===== src/rtl/button_conditioner.sv =====
// button_conditioner: per-button synchroniser, debouncer and press/release/long-press pulse generator
module button_channel #(
   parameter int DB_CYCLES   = 480000,
   parameter int LONG_CYCLES = 24000000
) (
   input  logic clk,
   input  logic rst_n,
   input  logic raw_n,
   output logic level,
   output logic press,
   output logic rel,
   output logic lng
);
   localparam int CW = $clog2(DB_CYCLES);
   localparam int HW = $clog2(LONG_CYCLES + 1);
   localparam logic [CW-1:0] DB_MAX   = CW'(DB_CYCLES - 1);
   localparam logic [HW-1:0] HOLD_MAX = HW'(LONG_CYCLES);
   // bit 0 of the state encoding is the debounced level itself
   typedef enum logic [1:0] {
      S_RELEASED  = 2'b00,
      S_HELD      = 2'b01,
      S_LONG_HELD = 2'b11
   } state_t;
   state_t state_q, state_d;
   logic sync1_q, sync2_q;
   logic [CW-1:0] cnt_q, cnt_d;
   logic [HW-1:0] hold_q, hold_d;
   logic press_q, press_d, rel_q, rel_d, long_q, long_d;
   logic pressed, flip;
   always_comb begin
      pressed = ~sync2_q;
      flip    = (pressed != state_q[0]) && (cnt_q == DB_MAX);
      cnt_d   = (pressed == state_q[0] || flip) ? '0 : cnt_q + 1'b1;
      hold_d  = flip ? '0 : (state_q[0] && hold_q != HOLD_MAX) ? hold_q + 1'b1 : hold_q;
      long_d  = !flip && state_q == S_HELD && hold_d == HOLD_MAX;
      state_d = flip ? (pressed ? S_HELD : S_RELEASED) : long_d ? S_LONG_HELD : state_q;
      press_d = flip && pressed;
      rel_d   = flip && !pressed;
   end
   always_ff @(posedge clk or negedge rst_n) begin
      if (!rst_n) begin
         sync1_q <= 1'b1;
         sync2_q <= 1'b1;
         cnt_q   <= '0;
         hold_q  <= '0;
         state_q <= S_RELEASED;
         press_q <= 1'b0;
         rel_q   <= 1'b0;
         long_q  <= 1'b0;
      end else begin
         sync1_q <= raw_n;
         sync2_q <= sync1_q;
         cnt_q   <= cnt_d;
         hold_q  <= hold_d;
         state_q <= state_d;
         press_q <= press_d;
         rel_q   <= rel_d;
         long_q  <= long_d;
      end
   end
   assign level = state_q[0];
   assign press = press_q;
   assign rel   = rel_q;
   assign lng   = long_q;
endmodule

module button_conditioner #(
   parameter int DB_CYCLES   = 480000,
   parameter int LONG_CYCLES = 24000000
) (
   input  logic clk,
   input  logic rst_n,
   input  logic button_a,
   input  logic button_b,
   output logic a_level,
   output logic a_press,
   output logic a_release,
   output logic a_long,
   output logic b_level,
   output logic b_press,
   output logic b_release,
   output logic b_long
);
   button_channel #(.DB_CYCLES(DB_CYCLES), .LONG_CYCLES(LONG_CYCLES)) u_a (
      .clk(clk), .rst_n(rst_n), .raw_n(button_a),
      .level(a_level), .press(a_press), .rel(a_release), .lng(a_long)
   );
   button_channel #(.DB_CYCLES(DB_CYCLES), .LONG_CYCLES(LONG_CYCLES)) u_b (
      .clk(clk), .rst_n(rst_n), .raw_n(button_b),
      .level(b_level), .press(b_press), .rel(b_release), .lng(b_long)
   );
endmodule

===== config.mk =====
export PLATFORM = ihp-sg13g2
export DESIGN_NAME = button_conditioner
export DESIGN_NICKNAME = d
export VERILOG_FILES = /design/src/rtl/button_conditioner.sv
export SDC_FILE = /design/constraint.sdc
export NUM_CORES = 1
export LEC_CHECK = 0
export BUFFER_PORTS_ARGS = -buffer_cell sg13g2_buf_2
export CORE_ASPECT_RATIO = 2
export CORE_MARGIN = 22
export CORE_UTILIZATION = 30
export DETAILED_ROUTE_END_ITERATION = 10
export SETUP_SLACK_MARGIN = 0.05
export SLEW_MARGIN = 5
export SYNTH_ARGS = -nofsm -noshare
export SYNTH_HDL_FRONTEND = slang
export SYNTH_SLANG_ARGS = --single-unit

===== constraint.sdc =====
create_clock -name clk -period 1.7 [get_ports clk]
set_input_delay 0.34 -clock clk [delete_from_list [all_inputs] [get_ports clk]]
set_output_delay 0.34 -clock clk [all_outputs]
set_load 0.01 [all_outputs]

# Word-level counts from Yosys, hierarchy flattened
# Index checks and enable logic that the tools add are counted.
[op_classes]
add_sub_neg = 4
bitwise_logic = 2
n_eq_ne = 12
mux = 12
n_reduce_logical = 18
[ops]
columns = ["cell", "count"]
rows = [
  ["$mux W25", 4],
  ["$add A25 B1 Y25 const B", 2],
  ["$eq A25 B25 Y1 const B", 2],
  ["$ne A25 B25 Y1 const B", 2],
  ["$add A19 B1 Y19 const B", 2],
  ["$eq A19 B19 Y1 const B", 2],
  ["$mux W19", 2],
  ["$logic_and A1 B1 Y1", 12],
  ["$mux W2", 4],
  ["$eq A2 B1 Y1 const B", 2],
  ["$reduce_bool A2 Y1", 2],
  ["$eq A1 B1 Y1", 2],
  ["$logic_not A1 Y1", 2],
  ["$logic_or A1 B1 Y1", 2],
  ["$mux W1", 2],
  ["$ne A1 B1 Y1", 2],
  ["$not A1 Y1", 2],
]
[totals]
ff_bits = 102
output_inout_bits = 8
word_cells = 64

# Longest topological paths before layout
# Gate-level depths: netlist (run 1).
[depth]
depth_word = 8
ltp_mapped = 10
mapped_depth_nobuf = 7

# Cells and area by module
# From an unflattened synthesis (run 1), not the netlist that was laid out.
[unflattened]
hier_cells = 532
area_unflattened_um2 = 9322.4
[modules_own_cells]
columns = ["mod", "seq_area_each_um2", "instances", "cells_per_inst", "area_each_um2"]
rows = [
  ["button_channel", 2498.4, 2, 266, 4661.2],
]

# Worst setup path before layout (run 1)
# No wires, ideal clock.
[synth_timing]
path_kind = "register to register"
start = "reg u_b.state_q[0]"
end = "reg u_b.long_q (netlist: u_b.lng)"
path_slack_ns = 0.157
t_arrival_ns = 1.423
path_buffers = 1
path_stages_with_launch = 9
period_less_slack_ns = 1.543
path_cell_list = "dfrbpq_1 -> buf_8 -> nand4_1 -> nor4_2 -> nand4_1 -> xnor2_1 -> nand2b_1 -> nor3_2 -> and4_1"
[synth_between]
elab_chain_cells = 5
elab_cells_between_ends = 10
cone_classes = "eq/ne (3); mux (2); reduce/logical (5)"
[synth_lines]
columns = ["element", "line_no", "rtl"]
rows = [
  ["start, declared", "24", "state_t state_q, state_d;"],
  ["start signal, assigned", "55", "state_q <= state_d;"],
  ["$logic_and A1 B1 Y1 / $ne A1 B1 Y1 (equally long branches)", "34, 32", ""],
  ["$mux W25 / $logic_and A1 B1 Y1 (equally long branches)", "34, 32", ""],
  ["$mux W25 / $logic_not A1 Y1 (equally long branches)", "34, 35", ""],
  ["$eq A25 B25 Y1 / $logic_and A1 B1 Y1 (equally long branches)", "35", "long_d = !flip && state_q == S_HELD && hold_d == HOLD_MAX;"],
  ["$logic_and A1 B1 Y1 (*)", "35", ""],
  ["named net u_b.long_d", "28", "logic press_q, press_d, rel_q, rel_d, long_q, long_d;"],
  ["end signal, assigned", "58", "long_q <= long_d;"],
  ["end, declared", "28", ""],
]
# Mark *: on every way through the listed nets, which the timed path passes. The rest lies on a longest branch.
# A chain may end at the register's enable or synchronous reset.

# Worst setup path in the final report (run 1)
[layout_timing]
start = "reg u_b.hold_q[23]"
end = "reg u_b.state_q[1]"
[layout_between]
elab_chain_cells = 7
elab_cells_between_ends = 8
cone_classes = "add/sub (1); eq/ne (2); mux (2); reduce/logical (3)"
[layout_lines]
columns = ["element", "line_no", "rtl"]
rows = [
  ["start, declared", "27", "logic [HW-1:0] hold_q, hold_d;"],
  ["start signal, assigned", "54", "hold_q <= hold_d;"],
  ["parallel branches: the longest is 2 deep, another holds $add A25 B1 Y25", "-", ""],
  ["$mux W25 (*) (2 in series)", "34", "hold_d = flip ? '0 : (state_q[0] && hold_q != HOLD_MAX) ? hold_q + 1'b1 : hold_q;"],
  ["$eq A25 B25 Y1 (*)", "35", ""],
  ["$logic_and A1 B1 Y1 (*)", "35", ""],
  ["$reduce_bool A2 Y1 (no source line) (*)", "-", ""],
]
# Every way passes the cells marked *.

==> results of run 1 <==
cells in the final DEF (no fill, tap or decap), types with 11 or more instances in the layout:
cell type / synthesis / final
and2_1: 15 / 15
buf_1: 18 / 58
buf_16: 0 / 16
buf_2: 3 / 15
dfrbpq_1: 102 / 99
inv_1: 26 / 36
nand2_1: 35 / 35
nand3_1: 21 / 21
nand4_1: 30 / 30
nor2_1: 103 / 103
nor4_1: 14 / 11
xnor2_1: 46 / 46
xor2_1: 41 / 41
path summary, 6_finish.rpt:
| check | endpoint | cells after the start | slack (ps) |
|---|---|---|---|
| worst max-delay path | u_b.state_q[1] | 9 | 130 |
| worst min register to register | u_b.sync2_q | 0 | 190 |
| max in group asynchronous | u_a.hold_q[4] | 3 | 950 |
| worst max register to register | u_b.state_q[1] | 9 | 130 |
| worst min-delay path | u_b.sync1_q | 2 | 150 |
| min in group asynchronous | u_a.sync2_q | 1 | 290 |
layout make-up:
class / instances / area share
Clock inverter: 10 / 0.00519
Inverter: 26 / 0.0135
Multi-Input combinational cell: 376 / 0.376
Clock buffer: 17 / 0.0715
Timing Repair Buffer: 75 / 0.0568
Sequential cell: 102 / 0.477
sequential cells by signal, indices dropped and copies added, names as in the netlist, 2 cells and up:
register and flops:
u_a.cnt_q 19, u_a.hold_q 25, u_a.state_q 2, u_b.cnt_q 19
u_b.state_q 2, u_b.hold_q 25
routing by layer:
layer	share of wire	vias to the layer above	wire length, µm	global-route usage
Metal5	0	-	0	0
Metal4	0.056	0	849	0.00146
Metal3	0.31	115	4760	0.0495
Metal2	0.63	1698	9600	0.132
Metal1	-	1985	-	-
stage by stage:
step	util	cell area [µm²]	setup slack, ps	hold slack (ps)	total power (W)
floorplan	-	9410	157	184	0.00332
CTS	0.332	10300	72.5	133	0.00553
detailed placement	0.306	9540	73.9	184	0.00337
global route	0.337	10500	25.9	123	0.00561
finish	0.337	10500	127	150	0.00548
global placement	0.306	9540	96.0	188	0.00337
critical path, cell delays in order (launching register included):
cell      delay [ps]
dfrbpq_1         190
or4_1            220
nor4_2           190
nand4_1          190
buf_1            130
buf_1             80
a221oi_1         200
a221oi_1         100
nand4_1           70
a21oi_1           70
report_power, final:
group          switching (W)  internal, W
registers          0.0000107      0.00326
clock network       0.000714      0.00143
logic              0.0000471    0.0000210
total               0.000772      0.00471
what timing repair did:
action / CTS / global route
resized for setup: 0 / 10
endpoints found under the setup margin: 0 / 9
setup buffers: 0 / 10
logic make-up after synthesis:
| group | count (synthesis) | synth area share |
|---|---|---|
| XOR/XNOR | 87 | 0.134 |
| AO/OA/AOI/OAI | 15 | 0.0179 |
| multiplexers | 1 | 0.00193 |
| buffers and inverters | 58 | 0.0555 |
| flip-flops | 102 | 0.531 |
| AND/OR/NAND/NOR | 273 | 0.259 |
==> impl_metrics.toml, run 1 <==
[floorplanning]
taps = 0
core_mm2 = 0.0311
num_rows = 66
dieHeight_um = 294
initial_core_util = 0.302
io_pins = 12
die_x_um = 169
die-area_mm2 = 0.0498

[clock_network]
clk_latency_ps = 300
numClockSinks = 102
cts_hold_buf = 0
cts_root_buffer = "buf_8"
cts_buffers = 17
path_clk_slew_ps = 30
clockBufferDepth = 2
h-tree-depth = 4
cts_tree = "built"

[worst_setup_path]
crit_start = "u_b.hold_q[23]"
r2r_start = "u_b.hold_q[23]"
worstPathArrival_ps = 1750
cp.required_ps = 1880
end_kind = "flip-flop"
crit_fanout = 3
worstSetupPathType = "flip-flop to flip-flop"
cp-start-kind = "flip-flop"

[synth]
syn-instance-count = 536
syn_area_per_cell_um2 = 17.6
synth_fp_nets = 540
yosys_warnings = 1
yosysTopAreaCell = "dfrbpq_1"
ys_types = 33
synth_most_common_cell = "nor2_1"
syn_area_mm2 = 0.00941
synth.top_cell.area_share = 0.531
synth_area_leaders = "dfrbpq_1, nor2_1, xnor2_1"
synth_common_cells = "nor2_1, dfrbpq_1, xnor2_1"
synthFlopType = "dfrbpq_1"
ys_ff_latch = 102
ys_seq_area_frac = 0.531

[timing]
slew_headroom = 0.896
finalSetupTns_ps = 0
hold_viol = 0
maxSlewViolCount = 0
skew_ps = 6.15
max_freq_mhz = 636
drv_fanout = 1
setup_viol = 0
post-route-period-util = 0.925
fin_crit_ps = 1570
rsz0062_at_grt = "yes"
worst_pin_slew_ps = 260

[placed_design]
gp_congestion = 0.475
dp_hpwl_um = 11600
dp.cells = 569
port_buffers = 11

[cells_and_area]
areaGrowthSynthToFinish_pct = 11.4
fillers = 2035
antenna-diode-count = 0
drive_gt1_frac = 0.0825
register_area_mm2 = 0.00500
finalNetCount = 602
multiInputGateArea_mm2 = 0.00394
stdcell_count = 606

[global_route]
grt_remaining_overflow = 0
grt_pass1_vias = 3712
grt_max_degree = 17
antenna_found_initial = 0
grt_pass1_wl_um = 24300
grt_util_all_layers = 0.0432

[outcome]
outcome = "finished with violations"
failed_checks = "max-fanout violations"

[hold_path]
min_from = "button_b"
hp-class = "input port to flip-flop"

[pwr]
p_leak_nw = 1330
ir_drop_v = 0.00937
power_density_mw_per_mm2 = 523

[run]
max_cap_violations = 0

[routing]
totalWireLength_um = 15200
drt_iter0_markers = 246
drt_pass1_iterations = 4
drtAntennaViolNets = 0
drt-wirelength-per-cell_um = 25.1
post_drt_via_cell_ratio = 6.27
post-route-drc-count = 0
via_count = 3798
Note: power is estimated with default switching activity, not from simulation.
==> inputs of run 2 (changes only) <==
--- a/config.mk
+++ b/config.mk
@@ -5,6 +5,7 @@
 export SDC_FILE = /design/constraint.sdc
 export NUM_CORES = 1
 export LEC_CHECK = 0
+export ABC_AREA = 1
 export BUFFER_PORTS_ARGS = -buffer_cell sg13g2_buf_2
 export CORE_ASPECT_RATIO = 2
 export CORE_MARGIN = 22
==> run 2 against run 1 <==
Against the previous run: worst setup slack got worse by 700 ps; final area rose by 24%; sequential power barely moved; critical path depth rose by 14; via count rose by 35%; register-to-register slack got worse by 700 ps; clock power barely moved; hold slack improved by 7.8 ps; the flow finishes with violations (negative setup slack); first-iteration DRC count fell by 5.7%; final cell count rose by 63%.
==> impl_metrics.toml, run 2 <==
[outcome]
outcome = "finished with violations"
failed_checks = "negative setup slack"

[cells_and_area]
final_common_cell = "buf_1"
layout_common_cells = "buf_1, inv_1, dfrbpq_1, nor2_1, nand3_1"
drive_gt1_frac = 0.232
register_area_mm2 = 0.00503
areaGrowthSynthToFinish_pct = 40.9
finalNetCount = 987
antenna-diode-count = 0
stdcell_count = 988
reg.largest.list = "u_a.hold_q: 25 flops, u_b.hold_q: 25 flops"
postLayoutCellArea_mm2 = 0.0130
multiInputGateArea_mm2 = 0.00395
fillers = 1910

[synth]
synth_fp_nets = 631
synth_comb_area_leader = "simple AND/OR/NAND/NOR gates"
synth_common_cells = "nor2_1, dfrbpq_1, inv_1"
synthMuxAreaShare = 0
ys_types = 26
yosys_warnings = 1
synth_area_leaders = "dfrbpq_1, nor2_1, inv_1"
synthFlopType = "dfrbpq_1"
yosysTopAreaCell = "dfrbpq_1"
synth_most_common_cell = "nor2_1"
ys_seq_area_frac = 0.541
synthSimpleGateAreaFrac = 0.349
ys_ff_latch = 102
syn_area_per_cell_um2 = 14.7
syn_area_mm2 = 0.00924
synth_xor_area_frac = 0.0157
synth.top_cell.area_share = 0.541
synth_compound_area_frac = 0.0191
syn-instance-count = 627

[pwr]
ir_drop_v = 0.0114
power.switching_w = 0.000800
pwr-share-seq = 0.592
swShare = 0.145
power_density_mw_per_mm2 = 424
p_leak_nw = 1150
clkPwrFrac = 0.394
combPwrFrac = 0.014
p_int_w = 0.00472

[clock_network]
cts_tree = "built"
numClockSinks = 102
h-tree-depth = 4
cts_buffers = 25
cts_root_buffer = "buf_8"
clockBufferDepth = 3
path_clk_slew_ps = 30
clk_latency_ps = 290

[timing]
whs_ps = 158
setup_viol = 30
skew_ps = 4.70
fin_crit_ps = 2270
setup_ws_ps = -570
worst_pin_slew_ps = 257
drv_fanout = 0
slew_headroom = 0.897
post-route-period-util = 1.34
rsz0062_at_grt = "yes"
maxSlewViolCount = 0
hold_viol = 0
max_freq_mhz = 441

[run]
max_cap_violations = 0

[worst_setup_path]
crit_start = "u_a.hold_q[0]"
r2r-end = "u_a.state_q[1]"
worstSetupPathType = "flip-flop to flip-flop"
max_stage_delay_ps = 200
crit_buf_inv = 4
worstPathArrival_ps = 2430
cp-start-kind = "flip-flop"
r2r_cells = 23
reg2reg_slack_ps = -570
worstPathCellList = "inv_4, nand2_2, nor2_2, nand2_2, nor2_2, nand2_2, nand4_1, nor3_2, nand4_1, nor3_2, nand4_1, buf_2, nor3_2, nand2_2, buf_1, buf_1, nand3_1, nand2_1, nor2b_1, nand3_1, nor2b_2, nand3_1, o21ai_1"
worstSetupEndpoint = "u_a.state_q[1]"
crit_family = "simple AND/OR/NAND/NOR gates"
r2r_start = "u_a.hold_q[0]"
cp_common_cell = "nand2_2"
cp_num_cells = 23
slowest_stage = "dfrbpq_2"
end_kind = "flip-flop"
crit_fanout = 3
cp.required_ps = 1860

[floorplanning]
io_pins = 12
initial_core_util = 0.304
die_x_um = 168
num_rows = 65
taps = 0
die-area_mm2 = 0.0491
dieHeight_um = 292
core_mm2 = 0.0304

[routing]
drt_iter0_markers = 232
totalWireLength_um = 18700
via_count = 5111
drt_pass1_iterations = 4
post_drt_via_cell_ratio = 5.17
post-route-drc-count = 0
drtAntennaViolNets = 0
drt-wirelength-per-cell_um = 18.9

[placed_design]
placed_cell_area_mm2 = 0.0115
dp_hpwl_um = 14200
port_buffers = 11
dp.cells = 914
gp_congestion = 0.472

[global_route]
grt_util_all_layers = 0.0522
grt_pass1_wl_um = 30100
grt_max_degree = 9
grt_pass1_vias = 5001
grt_remaining_overflow = 0
antenna_found_initial = 0

[hold_path]
hp-class = "input port to flip-flop"
min_from = "button_b"
-- run 2: worst min-delay path by stage --
stage | to | cells after the start
6_report | u_b.sync1_q | 2
5_1_grt | u_b.sync1_q | 2
4_1_cts | u_b.sync1_q | 2
3_5_place_dp | u_b.sync2_q | 0
3_3_place_gp | u_b.sync2_q | 0
2_1_floorplan | u_a.sync2_q | 0
-- run 2: cell families after synthesis --
logic type | Yosys count
and+or+nand+nor | 378
buffers and inverters | 118
DFF | 102
AOI/OAI and AO/OA | 19
xor gates and xnor gates | 10
-- run 2: routing by layer --
layer   up-vias  wire length, µm  GRT usage
Metal1     2805                -          -
Metal2     2193            12300      0.167
Metal3      113             5450     0.0536
Metal4        0              961    0.00295
Metal5        -                0          0
-- run 2: cell type report --
type                       count  area share
timing repair buffer         335       0.197
sequential                   102       0.387
clock buffer                  26      0.0593
inverter                     112      0.0519
multi-input combinational    407       0.303
clock inverter                 6     0.00251
-- run 2: through the flow --
stage               power, W  setup TNS (ps)   util  setup WS [ps]
finish               0.00552           -8940  0.428           -570
global route         0.00564          -16740  0.428           -849
CTS                  0.00554           -8650  0.417           -585
detailed placement   0.00337           -8220  0.378           -605
global placement     0.00337           -7340  0.378           -597
floorplan            0.00331           -5390      -           -518
-- run 2: power by group through the flow --
stage           logic, W  clock network, W  registers [W]
2_1_floorplan  0.0000174                 0        0.00329
4_1_cts        0.0000764           0.00220        0.00326
3_5_place_dp   0.0000752                 0        0.00329
3_3_place_gp   0.0000736                 0        0.00329
6_report       0.0000772           0.00217        0.00327
5_1_grt        0.0000860           0.00229        0.00326
-- run 2: timing repair --
| action | in CTS | in global routing |
|---|---|---|
| gates resized for setup | 34 | 75 |
| endpoints found under the setup margin | 37 | 60 |
| hold buffers | 0 | 0 |
| setup buffers | 42 | 39 |
| pin swaps | 27 | 45 |
| hold endpoints to repair | 0 | 0 |
==> inputs of run 3 (changes only) <==
--- a/config.mk
+++ b/config.mk
@@ -5,7 +5,6 @@
 export SDC_FILE = /design/constraint.sdc
 export NUM_CORES = 1
 export LEC_CHECK = 0
-export ABC_AREA = 1
 export BUFFER_PORTS_ARGS = -buffer_cell sg13g2_buf_2
 export CORE_ASPECT_RATIO = 2
 export CORE_MARGIN = 22
==> constraint.sdc (replaced) <==
create_clock -name clk -period 2.45 [get_ports clk]
set_input_delay 0.49 -clock clk [delete_from_list [all_inputs] [get_ports clk]]
set_output_delay 0.49 -clock clk [all_outputs]
set_load 0.01 [all_outputs]
==> run 3 against run 2 <==
Against the previous run: the run ends with max-fanout violations unresolved; critical endpoint is now u_a.hold_q[24]; final area down 22%; global-route usage is 1.2 points lower; fmax rose by 20%; sequential cell count is the same; critical path type unchanged.
==> impl_metrics.toml, run 3 (synthesis gave the netlist of run 1 again) <==
[global_route]
grt_max_degree = 17
grt_util_all_layers = 0.0404
grt_remaining_overflow = 0
grt_pass1_vias = 3616
antenna_found_initial = 0
grt_pass1_wl_um = 22800

[cells_and_area]
drive_gt1_frac = 0.0628
antenna-diode-count = 0
fillers = 2026
layout_common_cells = "nor2_1, dfrbpq_1, xnor2_1, xor2_1, inv_1"
finish.utilization = 0.326
multiInputGateArea_mm2 = 0.00389
finalNetCount = 569
final_common_cell = "nor2_1"
stdcell_count = 573
register_area_mm2 = 0.00500
reg.largest.list = "u_a.hold_q: 25 flops, u_b.hold_q: 25 flops"
areaGrowthSynthToFinish_pct = 8.02

[timing]
post-route-period-util = 0.775
slew_headroom = 0.843
finalSetupTns_ps = 0
maxSlewViolCount = 0
max_freq_mhz = 527
drv_fanout = 1
fin_crit_ps = 1900
hold_viol = 0
skew_ps = 3.83
worst_pin_slew_ps = 393
rsz0062_at_grt = "no"
setup_viol = 0

[floorplanning]
initial_core_util = 0.302
core_mm2 = 0.0311
dieHeight_um = 294
taps = 0
die_x_um = 169
num_rows = 66
die-area_mm2 = 0.0498
io_pins = 12

[worst_setup_path]
worstPathArrival_ps = 2080
slowest_stage = "nor4_1"
max_stage_delay_ps = 400
end_kind = "flip-flop"
crit_fanout = 8
cp.required_ps = 2630
worstPathCellList = "and4_1, nand4_1, nor4_1, and2_1, nand3_1, xor2_1, nor2_1"
cp-start-kind = "flip-flop"
worstSetupPathType = "flip-flop to flip-flop"

[placed_design]
port_buffers = 11
dp.cells = 546
gp_congestion = 0.462
dp_hpwl_um = 10700

[clock_network]
cts_tree = "built"
cts_hold_buf = 0
ctsResizeCount = 0
cts_buffers = 17
cts_root_buffer = "buf_8"
path_clk_slew_ps = 30
clockBufferDepth = 2
numClockSinks = 102
h-tree-depth = 4
clk_latency_ps = 300
cts_setup_buffers = 0

[run]
max_cap_violations = 0

[hold_path]
hp-class = "flip-flop to flip-flop"

[pwr]
ir_drop_v = 0.00595
p_leak_nw = 1350
power_density_mw_per_mm2 = 373

[outcome]
outcome = "finished with violations"
failed_checks = "max-fanout violations"

[routing]
post_drt_via_cell_ratio = 6.34
post-route-drc-count = 0
drtAntennaViolNets = 0
totalWireLength_um = 14000
drt-wirelength-per-cell_um = 24.4
via_count = 3634
drt_pass1_iterations = 4
drt_iter0_markers = 179
## run 3: cell types whose count changed in the layout (fill, tap and decap cells not counted), sizes merged, moves of 8 or more
cell	change
nor2b	-12
inv	-82
nand4	+14
buf	-302
nand2	-48
xor2	+37
nor2	-20
xnor2	+40
and2	+8
nor3	-46
and4	+8
nand3	-27
## run 3: worst max-delay path: cells and delay by family, from the launching register on
family	cells	cell delay (ps)
and+or+nand+nor	6	1410
DFF	1	250
xor gates and xnor gates	1	110
## run 3: layout make-up
type,count,share of cell area
clock buffers,17,0.0737
repair buffers,42,0.0327
flip-flops and latches,102,0.492
inverters,26,0.0139
multi-input cells,376,0.383
clock inverters,10,0.00536
## run 3: final timing paths
| path | from | end | slack, ps | cells after the start |
|---|---|---|---|---|
| min in group asynchronous | rst_n | u_b.hold_q[11] | 450 | 1 |
| setup reg to reg | u_a.hold_q[0] | u_a.hold_q[24] | 550 | 7 |
| setup / recovery | u_a.hold_q[0] | u_a.hold_q[24] | 550 | 7 |
| hold / removal | u_b.sync1_q | u_b.sync2_q | 190 | 0 |
| hold reg to reg | u_b.sync1_q | u_b.sync2_q | 190 | 0 |
| max in group asynchronous | rst_n | u_b.hold_q[20] | 1380 | 4 |
## run 3: power by group
group / total (W) / switching [W] / internal [W]
clock network: 0.00148 / 0.000492 / 0.000989
logic: 0.0000438 / 0.0000316 / 0.0000121
registers: 0.00227 / 0.00000681 / 0.00226
## run 3: metal layers
| layer | vias to the layer above | routed length [µm] | global-route usage |
|---|---|---|---|
| Metal2 | 1644 | 8730 | 0.123 |
| Metal4 | 0 | 525 | 0 |
| Metal1 | 1919 | - | - |
| Metal5 | - | 0 | 0 |
| Metal3 | 71 | 4750 | 0.0479 |
## run 3: metrics by stage
| step | hold slack (ps) | cell area, µm² | total power [W] | worst slack, ps |
|---|---|---|---|---|
| 2_1_floorplan | 184 | 9410 | 0.00230 | 907 |
| 3_3_place_gp | 186 | 9360 | 0.00233 | 606 |
| 3_5_place_dp | 186 | 9360 | 0.00233 | 595 |
| 4_1_cts | 195 | 10200 | 0.00382 | 568 |
| 5_1_grt | 199 | 10200 | 0.00389 | 393 |
| 6_report | 193 | 10200 | 0.00380 | 552 |
